The PDK used here is IHP SG13G2 with a modified .lib file: the timing, capacitance and power values were changed, while the .lef, .gds and wire RC files are unchanged. All results below are for the modified .lib, and differ from what the original PDK gives.

==> src/rtl/svc_ice40_pll_pkg.sv <==
// Shared types and frequency helpers for the iCE40 PLL manager.
package svc_ice40_pll_pkg;

   typedef enum logic [1:0] {
      RESET     = 2'd0,
      WAIT_LOCK = 2'd1,
      LOCKED    = 2'd2
   } pll_mgr_state_t;

   // Frequencies in kHz so typical board oscillators stay exact.
   function automatic longint pll_pfd_khz(input longint fref_khz, input logic [3:0] divr);
      return fref_khz / (longint'(divr) + 64'sd1);
   endfunction

   function automatic longint pll_vco_khz(input longint fref_khz, input logic [3:0] divr,
                                          input logic [6:0] divf);
      return pll_pfd_khz(fref_khz, divr) * (longint'(divf) + 64'sd1);
   endfunction

   function automatic longint pll_fout_khz(input longint fref_khz, input logic [3:0] divr,
                                           input logic [6:0] divf, input logic [2:0] divq);
      return pll_vco_khz(fref_khz, divr, divf) >> divq;
   endfunction

endpackage

==> src/rtl/svc_ice40_pll_core.sv <==
// Thin SB_PLL40_CORE wrapper; without SVC_ICE40_PLL_USE_SB a behavioural model whose LOCK rises
// SIM_LOCK_DLY cycles after RESETB goes high and drops as soon as RESETB goes low.
module svc_ice40_pll_core
   import svc_ice40_pll_pkg::*;
#(
   parameter logic [3:0] DIVR         = 4'd0,
   parameter logic [6:0] DIVF         = 7'd5,
   parameter logic [2:0] DIVQ         = 3'd3,
   parameter logic [2:0] FILTER_RANGE = 3'd5,
   parameter longint     FREF_KHZ     = 100000,
   parameter int         SIM_LOCK_DLY = 32
) (
   input  logic REFERENCECLK,
   input  logic RESETB,
   output logic LOCK,
   output logic PLLOUTGLOBAL
);

   localparam longint PFD_KHZ = pll_pfd_khz(FREF_KHZ, DIVR);
   localparam longint VCO_KHZ = pll_vco_khz(FREF_KHZ, DIVR, DIVF);

   // Refuse settings the silicon PLL cannot run at.
   if (PFD_KHZ < 10000 || PFD_KHZ > 133000 || VCO_KHZ < 533000 || VCO_KHZ > 1066000 ||
       DIVQ == 3'd0 || DIVQ == 3'd7 || FILTER_RANGE == 3'd0 || FILTER_RANGE == 3'd7) begin : g_cfg_err
      $error("svc_ice40_pll_core: PLL configuration out of range");
   end

`ifndef SVC_ICE40_PLL_USE_SB
   localparam int DW = $clog2(SIM_LOCK_DLY + 1) + 1;

   logic [DW-1:0] dly_q, dly_d;
   logic          lock_q, lock_d;

   always_comb begin
      dly_d  = dly_q;
      lock_d = lock_q;
      if (dly_q == DW'(SIM_LOCK_DLY - 1)) begin
         lock_d = 1'b1;
      end else begin
         dly_d = dly_q + DW'(1);
      end
   end

   always_ff @(posedge REFERENCECLK or negedge RESETB) begin
      if (!RESETB) begin
         dly_q  <= '0;
         lock_q <= 1'b0;
      end else begin
         dly_q  <= dly_d;
         lock_q <= lock_d;
      end
   end

   assign LOCK         = lock_q;
   assign PLLOUTGLOBAL = REFERENCECLK;
`else
   SB_PLL40_CORE #(
      .FEEDBACK_PATH ("SIMPLE"),
      .DIVR          (DIVR),
      .DIVF          (DIVF),
      .DIVQ          (DIVQ),
      .FILTER_RANGE  (FILTER_RANGE)
   ) u_pll (
      .REFERENCECLK    (REFERENCECLK),
      .PLLOUTCORE      (),
      .PLLOUTGLOBAL    (PLLOUTGLOBAL),
      .EXTFEEDBACK     (1'b0),
      .DYNAMICDELAY    (8'd0),
      .LOCK            (LOCK),
      .BYPASS          (1'b0),
      .RESETB          (RESETB),
      .LATCHINPUTVALUE (1'b0),
      .SDI             (1'b0),
      .SCLK            (1'b0),
      .SDO             ()
   );
`endif

endmodule

==> src/rtl/svc_sync.sv <==
// Multi-stage synchroniser cell for a single asynchronous level.
module svc_sync #(
   parameter int STAGES = 2
) (
   input  logic clk_i,
   input  logic rst_ni,
   input  logic d_i,
   output logic q_o
);

   logic [STAGES-1:0] sync_q, sync_d;

   always_comb begin
      sync_d = {sync_q[STAGES-2:0], d_i};
   end

   always_ff @(posedge clk_i or negedge rst_ni) begin
      if (!rst_ni) begin
         sync_q <= '0;
      end else begin
         sync_q <= sync_d;
      end
   end

   assign q_o = sync_q[STAGES-1];

endmodule

==> src/rtl/svc_ice40_pll_mgr.sv <==
// iCE40 PLL manager: sequences PLL reset, qualifies lock, retries on timeout, relocks on loss.
// Optional lock-loss counter enabled by defining SVC_ICE40_PLL_MGR_LOSS_CNT_EN.
module svc_ice40_pll_mgr
   import svc_ice40_pll_pkg::*;
#(
   parameter logic [3:0] DIVR         = 4'd0,
   parameter logic [6:0] DIVF         = 7'd5,
   parameter logic [2:0] DIVQ         = 3'd3,
   parameter logic [2:0] FILTER_RANGE = 3'd5,
   parameter longint     FREF_KHZ     = 100000,
   parameter int         RST_CYCLES   = 16,
   parameter int         LOCK_CYCLES  = 1024,
   parameter int         TIMEOUT      = 65536,
   parameter int         CNT_W        = 8,
   parameter int         SIM_LOCK_DLY = 32
) (
   input  logic             clk_i,
   input  logic             rst_ni,
   output logic             clk_o,
   output logic             locked_o,
   output logic [CNT_W-1:0] retry_cnt_o,
   output logic [CNT_W-1:0] lock_loss_cnt_o
);

   localparam int RST_W = $clog2(RST_CYCLES) + 1;
   localparam int STB_W = $clog2(LOCK_CYCLES) + 1;
   localparam int TMO_W = $clog2(TIMEOUT) + 1;
   localparam logic [CNT_W-1:0] CNT_MAX = '1;

   pll_mgr_state_t   state_q, state_d;
   logic [RST_W-1:0] rst_cnt_q, rst_cnt_d;
   logic [STB_W-1:0] stable_q, stable_d;
   logic [TMO_W-1:0] tmo_q, tmo_d;
   logic [CNT_W-1:0] retry_q, retry_d;
   logic             resetb_q, resetb_d;
   logic             locked_q, locked_d;
   logic             pll_lock;
   logic             lock_s;

   svc_ice40_pll_core #(
      .DIVR         (DIVR),
      .DIVF         (DIVF),
      .DIVQ         (DIVQ),
      .FILTER_RANGE (FILTER_RANGE),
      .FREF_KHZ     (FREF_KHZ),
      .SIM_LOCK_DLY (SIM_LOCK_DLY)
   ) u_core (
      .REFERENCECLK (clk_i),
      .RESETB       (resetb_q),
      .LOCK         (pll_lock),
      .PLLOUTGLOBAL (clk_o)
   );

   svc_sync #(.STAGES(2)) u_lock_sync (
      .clk_i  (clk_i),
      .rst_ni (rst_ni),
      .d_i    (pll_lock),
      .q_o    (lock_s)
   );

   always_comb begin
      state_d   = state_q;
      rst_cnt_d = rst_cnt_q;
      stable_d  = stable_q;
      tmo_d     = tmo_q;
      retry_d   = retry_q;
      unique case (state_q)
         RESET: begin
            if (rst_cnt_q == RST_W'(RST_CYCLES - 1)) begin
               state_d  = WAIT_LOCK;
               stable_d = '0;
               tmo_d    = '0;
            end else begin
               rst_cnt_d = rst_cnt_q + RST_W'(1);
            end
         end
         WAIT_LOCK: begin
            tmo_d    = tmo_q + TMO_W'(1);
            stable_d = lock_s ? stable_q + STB_W'(1) : '0;
            // A qualified lock takes priority over a timeout landing on the same cycle.
            if (stable_q == STB_W'(LOCK_CYCLES)) begin
               state_d = LOCKED;
            end else if (tmo_q == TMO_W'(TIMEOUT - 1)) begin
               state_d   = RESET;
               rst_cnt_d = '0;
               if (retry_q != CNT_MAX) begin
                  retry_d = retry_q + CNT_W'(1);
               end
            end
         end
         LOCKED: begin
            if (!lock_s) begin
               state_d   = RESET;
               rst_cnt_d = '0;
            end
         end
         default: begin
            state_d   = RESET;
            rst_cnt_d = '0;
         end
      endcase
      resetb_d = (state_d != RESET);
      locked_d = (state_d == LOCKED);
   end

   always_ff @(posedge clk_i or negedge rst_ni) begin
      if (!rst_ni) begin
         state_q   <= RESET;
         rst_cnt_q <= '0;
         stable_q  <= '0;
         tmo_q     <= '0;
         retry_q   <= '0;
         resetb_q  <= 1'b0;
         locked_q  <= 1'b0;
      end else begin
         state_q   <= state_d;
         rst_cnt_q <= rst_cnt_d;
         stable_q  <= stable_d;
         tmo_q     <= tmo_d;
         retry_q   <= retry_d;
         resetb_q  <= resetb_d;
         locked_q  <= locked_d;
      end
   end

`ifdef SVC_ICE40_PLL_MGR_LOSS_CNT_EN
   logic [CNT_W-1:0] loss_q, loss_d;

   always_comb begin
      loss_d = loss_q;
      if (state_q == LOCKED && !lock_s && loss_q != CNT_MAX) begin
         loss_d = loss_q + CNT_W'(1);
      end
   end

   always_ff @(posedge clk_i or negedge rst_ni) begin
      if (!rst_ni) begin
         loss_q <= '0;
      end else begin
         loss_q <= loss_d;
      end
   end

   assign lock_loss_cnt_o = loss_q;
`else
   assign lock_loss_cnt_o = '0;
`endif

   assign locked_o    = locked_q;
   assign retry_cnt_o = retry_q;

endmodule

==> config.mk <==
export PLATFORM = ihp-sg13g2
export DESIGN_NAME = svc_ice40_pll_mgr
export DESIGN_NICKNAME = d
export VERILOG_FILES = /design/src/rtl/svc_ice40_pll_pkg.sv /design/src/rtl/svc_ice40_pll_core.sv /design/src/rtl/svc_sync.sv /design/src/rtl/svc_ice40_pll_mgr.sv
export SDC_FILE = /design/constraint.sdc
export NUM_CORES = 1
export LEC_CHECK = 0
export ABC_AREA = 1
export BUFFER_PORTS_ARGS = -buffer_cell sg13g2_buf_4
export CORE_MARGIN = 30
export CORE_UTILIZATION = 63
export DETAILED_ROUTE_END_ITERATION = 8
export GPL_ROUTABILITY_DRIVEN = 1
export LIB_FILES = /design/modified/sg13g2_stdcell_typ_1p20V_25C.lib
export PLACE_DENSITY = 0.86
export SYNTH_ARGS = -nofsm -noshare
export SYNTH_HDL_FRONTEND = slang
export SYNTH_HIERARCHICAL = 1
export SYNTH_SLANG_ARGS = --single-unit
==> constraint.sdc <==
create_clock -name clk_i -period 4.6 [get_ports clk_i]
set_input_delay 0.23 -clock clk_i [delete_from_list [all_inputs] [get_ports clk_i]]
set_output_delay 0.23 -clock clk_i [all_outputs]
set_load 0.02 [all_outputs]
==> ihp-sg13g2_excerpts/config.mk <==
# Excerpt of ihp-sg13g2/config.mk
# A value set with ?= is a default, which the design's own settings replace.
export DONT_USE_CELLS += \
sg13g2_lgcp_1 \
sg13g2_sighold \
sg13g2_slgcp_1 \
sg13g2_dfrbp_2
export IO_PLACER_V ?= Metal2
export IO_PLACER_H ?= Metal3
export MIN_ROUTING_LAYER    ?= Metal2
export MAX_ROUTING_LAYER    ?= Metal5
==> ihp-sg13g2_excerpts/tech.lef <==
# Excerpt of ihp-sg13g2/lef/sg13g2_tech.lef
LAYER Metal1
  TYPE ROUTING ;
  DIRECTION HORIZONTAL ;
  PITCH 0.42 ;
  WIDTH 0.16 ;
END Metal1
LAYER Metal2
  TYPE ROUTING ;
  DIRECTION VERTICAL ;
  PITCH 0.48 ;
  WIDTH 0.20 ;
END Metal2
LAYER Metal3
  TYPE ROUTING ;
  DIRECTION HORIZONTAL ;
  PITCH 0.42 ;
  WIDTH 0.20 ;
END Metal3
LAYER Metal4
  TYPE ROUTING ;
  DIRECTION VERTICAL ;
  PITCH 0.48 ;
  WIDTH 0.20 ;
END Metal4
LAYER Metal5
  TYPE ROUTING ;
  DIRECTION HORIZONTAL ;
  PITCH 0.42 ;
  WIDTH 0.20 ;
END Metal5
# Excerpt of ihp-sg13g2/lef/sg13g2_stdcell.lef
SITE CoreSite
  CLASS CORE ;
  SIZE 0.48 BY 3.78 ;
END CoreSite
==> ihp-sg13g2_excerpts/setRC.tcl <==
# Excerpt of ihp-sg13g2/setRC.tcl
# Resistance in kohm and capacitance in pF, per um of wire. Final timing uses extracted values instead.
set_layer_rc -layer Metal2 -resistance 2.53519E-03 -capacitance 1.69121E-04
set_layer_rc -layer Metal3 -resistance 1.54329E-03 -capacitance 1.82832E-04
set_layer_rc -layer Metal4 -resistance 6.31424E-04 -capacitance 1.66454E-04
set_layer_rc -layer Metal5 -resistance 6.84051E-04 -capacitance 8.57431E-05
set_wire_rc -signal -resistance 2.07259E-03 -capacitance 1.73072E-04
set_wire_rc -clock -resistance 2.48603E-03 -capacitance 1.44812E-04
==> ihp-sg13g2_excerpts/modified/cells.lib <==
/* Modified .lib (not the original IHP SG13G2 values) */
/* Excerpt of the modified library that the flow read. Cells: for some kinds of gate, the type with
   the most instances after synthesis of run 1. The tables are samples, cut to their first index
   points. Everything else is left out. */
/* /design/modified/sg13g2_stdcell_typ_1p20V_25C.lib (modified) */
library (sg13g2_stdcell_typ_1p20V_25C) {
  delay_model : table_lookup;
  capacitive_load_unit (1,pf);
  leakage_power_unit : "1pW";
  time_unit : "1ns";
  voltage_unit : "1V";
  nom_voltage : 1.2;
  power_lut_template (POWER_7x7ds1) {
    variable_1 : input_transition_time;
    variable_2 : total_output_net_capacitance;
  }
  lu_table_template (TIMING_DELAY_7x7ds1) {
    variable_1 : input_net_transition;
    variable_2 : total_output_net_capacitance;
  }
  power_lut_template (passive_POWER_7x1ds1) {
    variable_1 : input_transition_time;
  }
  cell (sg13g2_a21oi_1) {
    area : 9.072;
    cell_leakage_power : 90.4368;
    pin (Y) {
      direction : "output";
      function : "!((A1*A2)+B1)";
      max_capacitance : 0.3;
      timing () {
        related_pin : "A1";
        timing_sense : negative_unate;
        timing_type : combinational;
        cell_rise (TIMING_DELAY_7x7ds1) {
          index_1 ("0.0186, 0.0966, 0.174");
          index_2 ("0.001, 0.0234");
          values ( \
            "0.0576995, 0.219805", \
            "0.0893568, 0.259729", \
            "0.106686, 0.293296" \
          );
        }
      }
    }
    pin (A1) {
      direction : "input";
      capacitance : 0.00304406;
    }
    pin (A2) {
      direction : "input";
      capacitance : 0.00307998;
    }
    pin (B1) {
      direction : "input";
      capacitance : 0.00290707;
    }
  }
  cell (sg13g2_and2_1) {
    area : 9.072;
    cell_leakage_power : 104.584;
    pin (X) {
      direction : "output";
      function : "(A*B)";
      max_capacitance : 0.3;
      timing () {
        related_pin : "A";
        timing_sense : positive_unate;
        timing_type : combinational;
        cell_rise (TIMING_DELAY_7x7ds1) {
          index_1 ("0.0186, 0.0966, 0.174");
          index_2 ("0.001, 0.0234, 0.039");
          values ( \
            "0.0775681, 0.158046, 0.209178", \
            "0.11523, 0.196847, 0.24789", \
            "0.139945, 0.222528, 0.273836" \
          );
        }
      }
    }
    pin (A) {
      direction : "input";
      capacitance : 0.00251713;
    }
    pin (B) {
      direction : "input";
      capacitance : 0.00251076;
    }
  }
  cell (sg13g2_buf_1) {
    area : 7.2576;
    cell_leakage_power : 88.2536;
    pin (X) {
      direction : "output";
      function : "A";
      max_capacitance : 0.3;
      timing () {
        related_pin : "A";
        timing_sense : positive_unate;
        timing_type : combinational;
        cell_rise (TIMING_DELAY_7x7ds1) {
          index_1 ("0.0186, 0.0966, 0.174");
          index_2 ("0.001, 0.0234, 0.039");
          values ( \
            "0.0839945, 0.194882, 0.268526", \
            "0.140227, 0.252195, 0.325959", \
            "0.175402, 0.288617, 0.36224" \
          );
        }
      }
    }
    pin (A) {
      direction : "input";
      capacitance : 0.00199178;
    }
  }
  cell (sg13g2_dfrbpq_1) {
    area : 48.9888;
    cell_leakage_power : 347.151;
    pin (Q) {
      direction : "output";
      function : "IQ";
      max_capacitance : 0.3;
      timing () {
        related_pin : "CLK";
        timing_sense : non_unate;
        timing_type : rising_edge;
        cell_rise (TIMING_DELAY_7x7ds1) {
          index_1 ("0.0186, 0.0966, 0.174");
          index_2 ("0.001, 0.0234");
          values ( \
            "0.221963, 0.31461", \
            "0.275314, 0.368777", \
            "0.311764, 0.405055" \
          );
        }
      }
    }
    pin (CLK) {
      direction : "input";
      capacitance : 0.00243732;
      internal_power () {
        rise_power (passive_POWER_7x1ds1) {
          index_1 ("0.0186, 0.0966");
          values ( \
            "0.0151341, 0.0146049" \
          );
        }
      }
    }
    pin (D) {
      direction : "input";
      capacitance : 0.00124927;
    }
    pin (RESET_B) {
      direction : "input";
      capacitance : 0.00447626;
    }
    ff (IQ,IQN) {
      clear : "RESET_B'";
      clocked_on : "CLK";
      next_state : "D";
    }
  }
  cell (sg13g2_inv_1) {
    area : 5.4432;
    cell_leakage_power : 32.1316;
    pin (Y) {
      direction : "output";
      function : "!(A)";
      max_capacitance : 0.3;
      timing () {
        related_pin : "A";
        timing_sense : negative_unate;
        timing_type : combinational;
        cell_rise (TIMING_DELAY_7x7ds1) {
          index_1 ("0.0186, 0.0966");
          index_2 ("0.001, 0.0234");
          values ( \
            "0.0335205, 0.138382", \
            "0.0649284, 0.207628" \
          );
        }
      }
      internal_power () {
        related_pin : "A";
        rise_power (POWER_7x7ds1) {
          index_1 ("0.0186, 0.0966");
          index_2 ("0.001, 0.0234, 0.039");
          values ( \
            "0.00162466, 0.00208921, 0.00208282", \
            "0.00162417, 0.00183061, 0.00191264" \
          );
        }
      }
    }
    pin (A) {
      direction : "input";
      capacitance : 0.0031542;
    }
  }
  cell (sg13g2_nand2_1) {
    area : 7.2576;
    cell_leakage_power : 44.6851;
    pin (Y) {
      direction : "output";
      function : "!(A*B)";
      max_capacitance : 0.3;
      timing () {
        related_pin : "A";
        timing_sense : negative_unate;
        timing_type : combinational;
        cell_rise (TIMING_DELAY_7x7ds1) {
          index_1 ("0.0186, 0.0966");
          index_2 ("0.001, 0.0234");
          values ( \
            "0.0302149, 0.115524", \
            "0.0581284, 0.172252" \
          );
        }
      }
      internal_power () {
        related_pin : "B";
        rise_power (POWER_7x7ds1) {
          index_1 ("0.0186, 0.0966");
          index_2 ("0.001, 0.0234, 0.039");
          values ( \
            "0.00260868, 0.00280599, 0.00277299", \
            "0.00240467, 0.00262394, 0.00263089" \
          );
        }
      }
    }
    pin (A) {
      direction : "input";
      capacitance : 0.00277049;
    }
    pin (B) {
      direction : "input";
      capacitance : 0.002859;
    }
  }
  cell (sg13g2_nor2_1) {
    area : 7.2576;
    cell_leakage_power : 44.7787;
    pin (Y) {
      direction : "output";
      function : "!(A+B)";
      max_capacitance : 0.3;
      timing () {
        related_pin : "A";
        timing_sense : negative_unate;
        timing_type : combinational;
        cell_rise (TIMING_DELAY_7x7ds1) {
          index_1 ("0.0186, 0.0966, 0.174");
          index_2 ("0.001, 0.0234");
          values ( \
            "0.0675361, 0.278396", \
            "0.105633, 0.328504", \
            "0.126333, 0.372226" \
          );
        }
      }
    }
    pin (A) {
      direction : "input";
      capacitance : 0.00243254;
    }
    pin (B) {
      direction : "input";
      capacitance : 0.00233525;
    }
  }
  cell (sg13g2_o21ai_1) {
    area : 9.072;
    cell_leakage_power : 59.5208;
    pin (Y) {
      direction : "output";
      function : "!((A1+A2)*B1)";
      max_capacitance : 0.3;
      timing () {
        related_pin : "A1";
        timing_sense : negative_unate;
        timing_type : combinational;
        cell_rise (TIMING_DELAY_7x7ds1) {
          index_1 ("0.0186, 0.0966, 0.174");
          index_2 ("0.001, 0.0234, 0.039");
          values ( \
            "0.0915729, 0.306369, 0.453448", \
            "0.130627, 0.350764, 0.498231", \
            "0.156021, 0.388758, 0.536765" \
          );
        }
      }
    }
    pin (A1) {
      direction : "input";
      capacitance : 0.00300068;
    }
    pin (A2) {
      direction : "input";
      capacitance : 0.00297313;
    }
    pin (B1) {
      direction : "input";
      capacitance : 0.00285657;
    }
  }
  cell (sg13g2_or2_1) {
    area : 9.072;
    cell_leakage_power : 101.108;
    pin (X) {
      direction : "output";
      function : "(A+B)";
      max_capacitance : 0.3;
      timing () {
        related_pin : "A";
        timing_sense : positive_unate;
        timing_type : combinational;
        cell_rise (TIMING_DELAY_7x7ds1) {
          index_1 ("0.0186, 0.0966");
          index_2 ("0.001, 0.0234, 0.039");
          values ( \
            "0.0732767, 0.159043, 0.215506", \
            "0.12159, 0.208036, 0.264568" \
          );
        }
      }
    }
    pin (A) {
      direction : "input";
      capacitance : 0.00224656;
    }
    pin (B) {
      direction : "input";
      capacitance : 0.00209038;
    }
  }
  cell (sg13g2_tielo) {
    area : 7.2576;
    cell_leakage_power : 49.7493;
    pin (L_LO) {
      direction : "output";
      function : "0";
    }
  }
  cell (sg13g2_xnor2_1) {
    area : 14.5152;
    cell_leakage_power : 111.017;
    pin (Y) {
      direction : "output";
      function : "!(A^B)";
      max_capacitance : 0.3;
      timing () {
        related_pin : "A";
        timing_sense : non_unate;
        timing_type : combinational;
        cell_rise (TIMING_DELAY_7x7ds1) {
          index_1 ("0.0186, 0.0966");
          index_2 ("0.001, 0.0234");
          values ( \
            "0.0750666, 0.257253", \
            "0.113074, 0.301645" \
          );
        }
      }
    }
    pin (A) {
      direction : "input";
      capacitance : 0.00444121;
    }
    pin (B) {
      direction : "input";
      capacitance : 0.00401976;
    }
  }
}
# results with the modified .lib
Word level (Yosys, flattened, before mapping)
Index checks and enable logic that the tools add are counted.
{"block": "totals", "regBits": 55, "input_bits": 2}
{"block": "classes", "n_reduce_logical": 6, "n_eq_ne": 13, "muxes": 15, "n_bitwise": 1, "add_sub_neg": 5}
{"op": "17-bit case mux with 2 select lines", "count": 1}
{"op": "11-bit two-way mux", "count": 2}
{"op": "11-bit case mux with 2 select lines", "count": 1}
{"op": "5-bit two-way mux", "count": 4}
{"op": "17-bit by 1-bit adder with 17-bit output, second input constant", "count": 1}
{"op": "17-bit by 16-bit equality test with 1-bit output, second input constant", "count": 1}
{"op": "17-bit two-way mux", "count": 1}
{"op": "5-bit case mux with 3 select lines", "count": 1}
{"op": "11-bit by 1-bit adder with 11-bit output, second input constant", "count": 1}
{"op": "11-bit equality test, second input constant", "count": 1}
{"op": "2-bit inequality test, second input constant", "count": 5}
{"op": "8-bit by 1-bit adder with 8-bit output, second input constant", "count": 1}
{"op": "2-bit two-way mux", "count": 4}
{"op": "8-bit inequality test, second input constant", "count": 1}
{"op": "4-bit AND reduction", "count": 2}
{"op": "7-bit by 1-bit adder with 7-bit output, second input constant", "count": 1}
{"op": "7-bit by 5-bit equality test with 1-bit output, second input constant", "count": 1}
{"op": "2-bit case mux with 3 select lines", "count": 1}
{"op": "5-bit by 1-bit adder with 5-bit output, second input constant", "count": 1}
{"op": "5-bit by 4-bit equality test with 1-bit output, second input constant", "count": 1}
{"op": "2-bit equality test, second input constant", "count": 2}
{"op": "2-bit nonzero test", "count": 2}
{"op": "2-bit by 1-bit equality test with 1-bit output, second input constant", "count": 1}
{"op": "2-bit logical NOT", "count": 1}
{"op": "2 further kinds", "count": 2}

Logic depth before layout (Yosys ltp)
Gate-level depths: netlist of run 1.
{"block": "logic_depth", "depth_word": 5, "ltp_mapped": 17, "mapped_depth_nobuf": 17}

Cells and area by module
The synthesis of run 1 kept the hierarchy.
{"mod": "svc_ice40_pll_mgr", "seq_area_each_um2": 2155.5, "cells_per_inst": 290, "instances": 1, "area_each_um2": 4098.7}
{"mod": "svc_ice40_pll_core", "seq_area_each_um2": 391.9, "cells_per_inst": 33, "instances": 1, "area_each_um2": 620.5}
{"mod": "svc_sync", "seq_area_each_um2": 98.0, "cells_per_inst": 2, "instances": 1, "area_each_um2": 98.0}

Cells and area after synthesis of run 1, for the excerpt's cell types
{"cell_type": "nand2_1", "count": 65, "total_area_um2": 471.7}
{"cell_type": "inv_1", "count": 57, "total_area_um2": 310.3}
{"cell_type": "dfrbpq_1", "count": 54, "total_area_um2": 2645.4}
{"cell_type": "o21ai_1", "count": 31, "total_area_um2": 281.2}
{"cell_type": "nor2_1", "count": 29, "total_area_um2": 210.5}
{"cell_type": "a21oi_1", "count": 19, "total_area_um2": 172.4}
{"cell_type": "buf_1", "count": 12, "total_area_um2": 87.1}
{"cell_type": "xnor2_1", "count": 9, "total_area_um2": 130.6}
{"cell_type": "and2_1", "count": 1, "total_area_um2": 9.1}
{"cell_type": "or2_1", "count": 1, "total_area_um2": 9.1}
{"cell_type": "tielo", "count": 1, "total_area_um2": 7.3}
{"cell_type": "other types (13)", "count": 46, "total_area_um2": 482.6}
{"cell_type": "total", "count": 325, "total_area_um2": 4817.2}

# results with the modified .lib
==> metrics, run 1 <==
status=complete, no violations; root buffer cell=buf_4; post-CTS setup buffers=0; worst min-delay path category=primary input to asynchronous set/reset pin; total global-route track usage=4.47%; Yosys cell types=24; final WL=6930 µm; Final Power=1.09 mW; final core occ=69.0%; GPL Wtd Cong=0.470; worst reg2reg path depth=11; final setup vio count=0; DRT iter0 DRCs=101; Comb power frac=0.9%; nature of the critical path endpoint=flop; die area=21700 µm²; cts hold-fix bufs=0; WHS=122 ps; Seq. cell area=2650 µm²; largest cells by area after synthesis=dfrbpq_1 (55%), nand2_1 (9.8%), inv_1 (6.4%); Yosys top cell area share=54.9%; Max-cap violations=0; FP Rows=23; Tapcell Cnt=0; final-report max-slew violation count=0; Seq cells post-synth=54; ys flop type=dfrbpq_1; VDD IR max=2.07 mV; maximum level of the CTS H-tree=3; Multi-input gate area=1740 µm²; HPWL after detailed placement=5290 µm; Filler Cell Count=353; routed wire length per instance=19.2 µm; switching part of the total=9.63%; cell accounting for the most synthesized area=dfrbpq_1; Power Dens Cells=210 nW/µm²; Place WS=1570 ps; Die X=147 µm; CP arrival=3330 ps; Diodes inserted=0; CTS Buffer Depth=2; final hold violations=0; RR Endpoint=retry_cnt_o[1]$_DFFE_PN0P_; Psw=0.105 mW; largest net degree at the start of global routing=9; Pre-antenna DRT Iters=4; count leader, synth=nand2_1; initial antenna violation count=0; fraction of layout cells with a size suffix above 1=7.48%; dpl cell area=5030 µm²; XOR/XNOR share of the synthesized area=3.31%; critical path startpoint category=flop; Final min period=3100 ps; setup_tns=0 ps; CTS tree=built; Crit Path Class=flop to flop; initial core utilization=63.8%; vias per std cell=5.53; core outline area=7550 µm²; PostCTS Resize Cnt=0; IO Port Bufs=11; CTS Buf Count=9; P_leak=137 nW; Post-Syn Area=4820 µm²; post-synthesis simple-gate area fraction=23.0%; cell count after synthesis=325; Clk Latency, worst-skew pair=410 ps; share of total power in the clock network=21.3%; vias in the first global route=1976; placed cells=345; final non-filler cell total=361; fin nets=358; flop2flop setup slack=1500 ps; fmax=322 MHz; Finished Cell Area=5210 µm²; Die H=147 µm; relative slew slack=83.2%; mux contribution to synthesized area=0%; final period utilization=67.5%; Commonest cells post-synth=nand2_1 (65), inv_1 (57), dfrbpq_1 (54), o21ai_1 (31), nor2_1 (29); # IOs=20; clock skew=9.01 ps; synth warn=5; compound-gate portion of the synthesized area=9.87%; residual DRC count=0; Area Growth Syn to Fin=8.25%; Tightest Pin Transition=420 ps; mean area per synthesized cell=14.8 µm²; Int Power=0.989 mW; via count=1997; worst-path maximum fanout=7; largest family of logic cells by synthesized area=simple AND/OR/NAND/NOR gates; RSZ-0062 raised after global routing=false; max-fanout violation count=0; GRT overflow=0; register area share after synthesis=54.9%; Req. time, crit path=4820 ps; remaining antenna violation count=0; global-route wire length before repair=11300 µm; FF-to-FF Start=tmo_q[0]$_DFFE_PN0P_; share of power burned in registers=77.9%; setup slack after layout=1500 ps; clock edge transition at the registers on the reported setup and hold paths=90 ps
[sequential cells by signal, indices dropped and copies added (netlist names), 2 cells and up]
| register | count |
|---|---|
| u_core/dly_q | 7 |
| rst_cnt_q | 5 |
| tmo_q | 17 |
| u_lock_sync/sync_q | 2 |
| retry_cnt_o | 8 |
| stable_q | 11 |
[layer usage]
metal	wire (µm)	share of wire, %	track usage (%)	up-vias
Metal1	-	-	-	1122
Metal2	4220	61	12.4	842
Metal3	2560	37	6.20	33
Metal4	148	2.1	0	0
Metal5	0	0	0	-
[layout by cell type (no fill, tap or decap), types with 2 or more instances in the layout]
master	netlist	routed
a22oi_1	2	2
nor3_1	2	2
nor2b_2	2	2
nand2_1	65	65
xor2_1	2	2
xnor2_1	9	9
o21ai_1	31	31
buf_4	0	21
nor2_1	29	29
nor3_2	2	2
nand2b_1	6	6
inv_1	57	57
a21oi_1	19	19
nand3_1	20	20
buf_1	12	21
tielo	1	8
nand4_1	5	5
dfrbpq_1	54	54
[power groups by stage]
stage | Combinational (mW) | Clock [mW] | Sequential [mW]
2_1_floorplan | 0.00419 | 0.00980 | 0.873
3_3_place_gp | 0.00902 | 0.0169 | 0.872
4_1_cts | 0.00917 | 0.240 | 0.852
5_1_grt | 0.0105 | 0.255 | 0.850
3_5_place_dp | 0.00911 | 0.0169 | 0.872
6_report | 0.00947 | 0.233 | 0.853
[logic make-up (layout without fill, tap and decap cells)]
group / count (synthesis) / in the layout
flip-flops: 54 / 54
buffers and inverters: 70 / 99
AND/OR/NAND/NOR: 137 / 137
AO/OA/AOI/OAI: 52 / 52
other: 1 / 8
XOR/XNOR: 11 / 11
[final cells by class]
type	count	share of cell area, %
inverters	57	5.95
flip-flops and latches	54	50.7
repair buffers	25	4.87
clock buffers	17	3.90
tie cells	8	1.11
multi-input cells	200	33.4
[worst max-delay path: stages, from the launching register on]
cell,delay (ps)
dfrbpq_1,340
nand3_1,260
nor3_2,210
nand4_1,340
nor3_2,260
nand4_1,300
nor2b_2,220
nand3_1,200
nor2_2,190
nand2_2,170
buf_1,270
o21ai_1,160
[worst max path at each step]
stage,start,endpoint,slack [ps],cells after the start
2_1_floorplan,clk_i,clk_o,1920,1
3_3_place_gp,tmo_q[0]$_DFFE_PN0P_,retry_cnt_o[1]$_DFFE_PN0P_,1760,11
5_1_grt,tmo_q[0]$_DFFE_PN0P_,retry_cnt_o[1]$_DFFE_PN0P_,1080,11
6_report,tmo_q[0]$_DFFE_PN0P_,retry_cnt_o[1]$_DFFE_PN0P_,1500,11
4_1_cts,tmo_q[0]$_DFFE_PN0P_,retry_cnt_o[1]$_DFFE_PN0P_,1520,11
3_5_place_dp,tmo_q[0]$_DFFE_PN0P_,retry_cnt_o[0]$_DFFE_PN0P_,1570,11
Note: power is estimated with default switching activity, not from simulation.
==> run 2: changes to the inputs <==
--- a/config.mk
+++ b/config.mk
@@ -5,14 +5,14 @@
 export SDC_FILE = /design/constraint.sdc
 export NUM_CORES = 1
 export LEC_CHECK = 0
-export ABC_AREA = 1
+export ABC_AREA = 0
 export BUFFER_PORTS_ARGS = -buffer_cell sg13g2_buf_4
 export CORE_MARGIN = 30
-export CORE_UTILIZATION = 63
+export CORE_UTILIZATION = 54
 export DETAILED_ROUTE_END_ITERATION = 8
 export GPL_ROUTABILITY_DRIVEN = 1
 export LIB_FILES = /design/modified/sg13g2_stdcell_typ_1p20V_25C.lib
-export PLACE_DENSITY = 0.86
+export PLACE_DENSITY = 0.78
 export SYNTH_ARGS = -nofsm -noshare
 export SYNTH_HDL_FRONTEND = slang
 export SYNTH_HIERARCHICAL = 1
==> constraint.sdc (replaced) <==
create_clock -name clk_i -period 2.7 [get_ports clk_i]
set_input_delay 0.135 -clock clk_i [delete_from_list [all_inputs] [get_ports clk_i]]
set_output_delay 0.135 -clock clk_i [all_outputs]
set_load 0.02 [all_outputs]
# results with the modified .lib
==> run 2 against run 1 <==
First-iteration DRC count increased by 24%. Synthesized cell count decreased by 7.1%. Clock skew up 1.8 ps. Critical path type unchanged. Largest power group unchanged. Highest routed layer unchanged.
==> metrics, run 2 <==
Place WS=632 ps (-943 ps); ys flop type=dfrbpq_1; DRT iter0 DRCs=125 (+24%); Clk Latency, worst-skew pair=430 ps (+20 ps); CP startpoint=tmo_q[11]$_DFFE_PN0P_; CTS tree=built; FF-to-FF Start=tmo_q[11]$_DFFE_PN0P_; Max-cap violations=0 (unchanged); die area=24500 µm² (+13%); remaining antenna violation count=0 (unchanged); setup slack after layout=638 ps (-859 ps); total global-route track usage=4.40% (-0.078 points); Filler Cell Count=487 (+38%); global routing's busiest layer=Metal2; Metal4 capacity usage during global routing=0.131% (+0.13 points); global-route wire length before repair=12200 µm (+7.2%); max-fanout violation count=0 (unchanged); clock edge transition at the registers on the reported setup and hold paths=90 ps (about the same); worst-path maximum fanout=8 (+1); cts hold-fix bufs=0 (unchanged); vias per std cell=6.34 (+15%); Post-Syn Area=5030 µm² (+4.4%); final hold violations=0 (unchanged); Commonest cells post-synth=dfrbpq_1 (54), o21ai_1 (38), nor2_1 (28), a21oi_1 (27), nand3_1 (23); register area share after synthesis=52.6% (-2.3 points); Crit Path Class=flop to flop; Yosys cell types=33 (+38%); largest cells by area after synthesis=dfrbpq_1 (53%), o21ai_1 (6.9%), a21oi_1 (4.9%); Die X=156 µm (+6.1%); RR Endpoint=retry_cnt_o[6]$_DFFE_PN0P_; worst min-delay path category=flop to flop; core outline area=9070 µm² (+20%); FP Rows=25 (+8.7%); routed wire length per instance=22.9 µm (+19%); final-report max-slew violation count=0 (unchanged); largest net degree at the start of global routing=9 (unchanged); P_leak=212 nW (+55%); cell count after synthesis=302 (-7.1%); GRT overflow=0 (unchanged); fraction of layout cells with a size suffix above 1=7.53% (+0.051 points); worst hold endpoint=u_lock_sync/sync_q[1]$_DFF_PN0_; mean area per synthesized cell=16.6 µm² (+12%); IO Port Bufs=11 (unchanged); post-CTS setup buffers=0 (unchanged); CTS Buf Count=9 (unchanged); Tapcell Cnt=0 (unchanged); grt Metal2 use=11.4% (-1.1 points); count leader, synth=dfrbpq_1; worst reg2reg path depth=6 (-5); fmax=485 MHz (+51%); root buffer cell=buf_4; initial antenna violation count=0 (unchanged); Seq cells post-synth=54 (unchanged); Seq. cell area=2650 µm² (unchanged); Pre-antenna DRT Iters=4 (unchanged); hold path cells=0; vias in the first global route=2006 (+1.5%); VDD IR max=2.51 mV (+21%); final setup vio count=0 (unchanged); initial core utilization=55.4% (-8.4 points); residual DRC count=0 (unchanged); nature of the critical path endpoint=flop; Final min period=2060 ps (-1040 ps); CP arrival=2330 ps (-1000 ps); Power Dens Cells=352 nW/µm² (+67%); RSZ-0062 raised after global routing=false; Diodes inserted=0 (unchanged); Multi-input gate area=2050 µm² (+18%); clock skew=10.8 ps (+1.76 ps); PostCTS Resize Cnt=0 (unchanged); flop2flop setup slack=640 ps (-860 ps); final WL=7590 µm (+9.6%); Req. time, crit path=2970 ps (-1850 ps); maximum level of the CTS H-tree=3 (unchanged); most common cell after layout, fill and taps aside=dfrbpq_1; Area Growth Syn to Fin=5.85%; HPWL after detailed placement=5580 µm (+5.4%); most frequent cells in the layout=dfrbpq_1 (54), o21ai_1 (38), nor2_1 (28); Die H=156 µm (+6.1%); max FFs per register=17 (unchanged); GPL Wtd Cong=0.491 (+4.6%); CTS Buffer Depth=2 (unchanged); final period utilization=76.4% (+8.9 points); critical path startpoint category=flop; relative slew slack=84.8% (+1.6 points); Top reg by flops=tmo_q; status=complete, no violations; Worst Min Path Start=u_lock_sync/sync_q[0]$_DFF_PN0_; via count=2104 (+5.4%); setup_tns=0 ps (unchanged); Metal3 GRT Util=6.64% (+0.45 points); Yosys top cell area share=52.6% (-2.3 points); # IOs=20 (unchanged); fin nets=329 (-8.1%); cell accounting for the most synthesized area=dfrbpq_1; synth warn=5 (unchanged); Tightest Pin Transition=380 ps (-40.2 ps)
run 2: cell type report:
cell class / instances / area share, %
multi-input cells: 211 / 38.5
inverters: 12 / 1.23
repair buffers: 30 / 5.63
flip-flops and latches: 54 / 49.7
clock buffers: 17 / 3.82
tie cells: 8 / 1.09
run 2: worst max-delay path by stage:
stage,end,depth (start not counted)
6_report,retry_cnt_o[6]$_DFFE_PN0P_,6
5_1_grt,retry_cnt_o[4]$_DFFE_PN0P_,6
4_1_cts,retry_cnt_o[6]$_DFFE_PN0P_,6
3_5_place_dp,retry_cnt_o[6]$_DFFE_PN0P_,6
3_3_place_gp,retry_cnt_o[6]$_DFFE_PN0P_,6
2_1_floorplan,retry_cnt_o[6]$_DFFE_PN0P_,7
run 2: metal layers:
metal	share of wire [%]	vias to the layer above	routed length [µm]
Metal5	0	-	0
Metal4	2.5	0	192
Metal3	42	32	3200
Metal2	55	935	4200
Metal1	-	1137	-
run 2: logic make-up (layout without fill, tap and decap cells):
kind of cell | Yosys count | after routing | synth area share (%)
mux | 4 | 4 | 1.44
buf+inv | 36 | 59 | 6.46
simple gates | 120 | 120 | 21.8
flops | 54 | 54 | 52.6
xor+xnor | 11 | 11 | 3.18
other cells | 1 | 8 | 0.144
compound gates | 76 | 76 | 14.3
run 2: per-stage QoR:
| stage | hold WS (ps) | instance area, µm² | std cells | utilization [%] | power, mW |
|---|---|---|---|---|---|
| after global placement | 264 | 5120 | 315 | 56.4 | 1.53 |
| after CTS | 21.3 | 5310 | 331 | 58.5 | 1.88 |
| after floorplan | 263 | 5080 | 309 | - | 1.51 |
| after global routing | 317 | 5320 | 332 | 58.7 | 1.91 |
| after detailed placement | 264 | 5120 | 315 | 56.4 | 1.53 |
| final | 309 | 5320 | 332 | 58.7 | 1.87 |
run 2: power breakdown:
group,switching [mW],internal [mW]
Combinational,0.0133,0.00368
Sequential,0,1.45
Clock,0.172,0.230
run 2: critical path: stages (launching register included):
cell and delay, ps:
dfrbpq_1 380, nand4_1 230, nor3_1 310, nand4_1 290, buf_1 310, nand3b_1 180, mux2_1 200
==> run 3: changes to the inputs <==
--- a/config.mk
+++ b/config.mk
@@ -5,14 +5,14 @@
 export SDC_FILE = /design/constraint.sdc
 export NUM_CORES = 1
 export LEC_CHECK = 0
-export ABC_AREA = 0
+export ABC_AREA = 1
 export BUFFER_PORTS_ARGS = -buffer_cell sg13g2_buf_4
 export CORE_MARGIN = 30
-export CORE_UTILIZATION = 54
+export CORE_UTILIZATION = 59
 export DETAILED_ROUTE_END_ITERATION = 8
 export GPL_ROUTABILITY_DRIVEN = 1
 export LIB_FILES = /design/modified/sg13g2_stdcell_typ_1p20V_25C.lib
-export PLACE_DENSITY = 0.78
+export PLACE_DENSITY = 0.81
 export SYNTH_ARGS = -nofsm -noshare
 export SYNTH_HDL_FRONTEND = slang
 export SYNTH_HIERARCHICAL = 1
==> constraint.sdc (replaced) <==
create_clock -name clk_i -period 2 [get_ports clk_i]
set_input_delay 0.1 -clock clk_i [delete_from_list [all_inputs] [get_ports clk_i]]
set_output_delay 0.1 -clock clk_i [all_outputs]
set_load 0.02 [all_outputs]
# results with the modified .lib
==> run 3 against run 2 <==
First-iteration DRC count increased by 22%. Clock power increased by 35%. Maximum frequency decreased by 15%. Clock-buffer cell count unchanged. Final area increased by 13%. Worst setup slack got worse by 1100 ps. Core utilization increased by 18 points. Worst hold slack got worse by 12 ps. The run now ends with setup timing unresolved. Routed wire length increased by 16%. Critical endpoint is now rst_cnt_q[0]$_DFFE_PN0P_. Total power increased by 35%. Non-clock buffer count increased by 71.
==> metrics, run 3 (same netlist as run 1, synthesis figures left out) <==
status=finished, violations left; failing checks=setup timing; FP Rows=23 (-8.0%); Die H=150 µm (-3.9%); DRT iter0 DRCs=152 (+22%); Filler Cell Count=306 (-37%); maximum level of the CTS H-tree=3 (unchanged); Diodes inserted=0 (unchanged); Max-cap violations=0 (unchanged); Metal3 WL post-DR=3280 µm (+2.4%); remaining antenna violation count=0 (unchanged); worst-path maximum fanout=6 (-2); Tapcell Cnt=0 (unchanged); VDD IR max=5.12 mV (+100%); CTS Buf Count=9 (unchanged); die area=22600 µm² (-7.7%); most common cell after layout, fill and taps aside=buf_1; fraction of layout cells with a size suffix above 1=19.5% (+12 points); Buf/Inv on CP=1 (unchanged); root buffer cell=buf_4; total global-route track usage=5.39% (+1.0 points); nature of the critical path endpoint=flop; # IOs=20 (unchanged); worst hold endpoint=u_lock_sync/sync_q[1]$_DFF_PN0_; core outline area=7800 µm² (-14%); Area Growth Syn to Fin=24.9%; max-fanout violation count=0 (unchanged); relative slew slack=83.6% (-1.2 points); IO Port Bufs=11 (unchanged); Crit Path Class=flop to flop; GRT overflow=0 (unchanged); Top reg by flops=tmo_q; CTS tree=built; dpl cell area=5440 µm² (+6.3%); fin nets=434 (+32%); residual DRC count=0 (unchanged); final WL=8800 µm (+16%); CP max-delay cell=dfrbpq_1; Tightest Pin Transition=410 ps (+30.1 ps); initial core utilization=61.7% (+6.3 points); RR Endpoint=rst_cnt_q[0]$_DFFE_PN0P_; global-route wire length before repair=13800 µm (+14%); hold path cells=0 (unchanged); CTS Buffer Depth=2 (unchanged); Metal2 WL=5070 µm (+21%); via count=2430 (+15%); routed wire length per instance=20.1 µm (-12%); clock edge transition at the registers on the reported setup and hold paths=90 ps (about the same); CP arrival=2690 ps (+360 ps); worst reg2reg path depth=12 (+6); largest net degree at the start of global routing=9 (unchanged); final setup vio count=23 (+23); final-report max-slew violation count=0 (unchanged); max incr delay on CP=300 ps (-80 ps); Metal4 WL=460 µm (+140%); Die X=150 µm (-3.9%); P_leak=119 nW (-44%); final core occ=77.1% (+18 points); FF-to-FF Start=tmo_q[2]$_DFFE_PN0P_; final period utilization=121% (+45 points); Finished Cell Area=6020 µm² (+13%); vias per std cell=5.56 (-12%); Req. time, crit path=2270 ps (-700 ps); setup_tns=-7650 ps (-7650 ps); setup slack after layout=-420 ps (-1060 ps); initial antenna violation count=0 (unchanged); final hold violations=0 (unchanged); Pre-antenna DRT Iters=6 (+2); fmax=413 MHz (-15%); Final min period=2420 ps (+358 ps); Power Dens Cells=420 nW/µm² (+20%); Place WS=-343 ps (-976 ps); most frequent cells in the layout=buf_1 (84), dfrbpq_1 (50), nand2_1 (48); critical path startpoint category=flop; GPL Wtd Cong=0.484 (-1.5%); flop2flop setup slack=-420 ps (-1060 ps); RSZ-0062 raised after global routing=true; worst min-delay path category=flop to flop; HPWL after detailed placement=5680 µm (+1.7%); critical path's top delay family=simple AND/OR/NAND/NOR gates; Clk Latency, worst-skew pair=430 ps (about the same); Worst Min Path Start=u_lock_sync/sync_q[0]$_DFF_PN0_; clock skew=9.37 ps (-1.39 ps); crit-path cells=nand3_1 > nor3_2 > nand4_1 > nor3_2 > nand4_1 > nor2b_2 > buf_2 > nand4_1 > nand2_1 > nand2_2 > nand2_2 > nand2_2; vias in the first global route=2331 (+16%); max FFs per register=17 (unchanged)
-- run 3: metrics by stage --
step | instances | hold WS (ps) | power (mW)
2_1_floorplan | 332 | 238 | 2.04
3_3_place_gp | 391 | 229 | 2.07
3_5_place_dp | 391 | 229 | 2.07
4_1_cts | 445 | 1.75 | 2.53
5_1_grt | 437 | 313 | 2.57
6_report | 437 | 297 | 2.53
-- run 3: cell type report --
class	instances	area (µm²)	area share, %
flip-flops and latches	54	2650	44.1
multi-input cells	200	1860	30.9
repair buffers	101	909	15.1
inverters	57	334	5.55
clock buffers	17	203	3.38
tie cells	8	58.1	0.965
-- run 3: report_power, final --
| group | switching [mW] | internal (mW) |
|---|---|---|
| clock network | 0.231 | 0.310 |
| registers | 0 | 1.96 |
| logic | 0.0188 | 0.00627 |
-- run 3: timing repair --
item,4_1_cts,5_1_grt
setup endpoints to repair,25,40
resized for setup,9,34
hold buffers,0,1
setup buffers,57,10
pin swaps,3,8
endpoints found under the hold margin,0,5
-- run 3: worst max path at each step --
stage / start / end / slack, ps / cells past startpoint
after global placement: tmo_q[2]$_DFFE_PN0P_ / retry_cnt_o[0]$_DFFE_PN0P_ / -230 / 11
after floorplan: tmo_q[1]$_DFFE_PN0P_ / retry_cnt_o[0]$_DFFE_PN0P_ / -480 / 11
after detailed placement: tmo_q[2]$_DFFE_PN0P_ / rst_cnt_q[0]$_DFFE_PN0P_ / -340 / 12
after CTS: tmo_q[2]$_DFFE_PN0P_ / retry_cnt_o[0]$_DFFE_PN0P_ / -380 / 11
after global routing: tmo_q[2]$_DFFE_PN0P_ / retry_cnt_o[0]$_DFFE_PN0P_ / -710 / 11
final: tmo_q[2]$_DFFE_PN0P_ / rst_cnt_q[0]$_DFFE_PN0P_ / -420 / 12
-- run 3: worst register-to-register path, stage by stage (launching register included) --
cell	delay (ps)
dfrbpq_1	300
nand3_1	160
nor3_2	170
nand4_1	210
nor3_2	180
nand4_1	250
nor2b_2	150
buf_2	200
nand4_1	160
nand2_1	120
nand2_2	190
nand2_2	90
nand2_2	60
-- run 3: per-layer routing --
layer / global-route usage, % / share of wire, % / vias up
Metal1: - / - / 1271
Metal4: 0.430 / 5.2 / 0
Metal2: 14.4 / 58 / 1074
Metal3: 7.57 / 37 / 85
Metal5: 0 / 0 / -
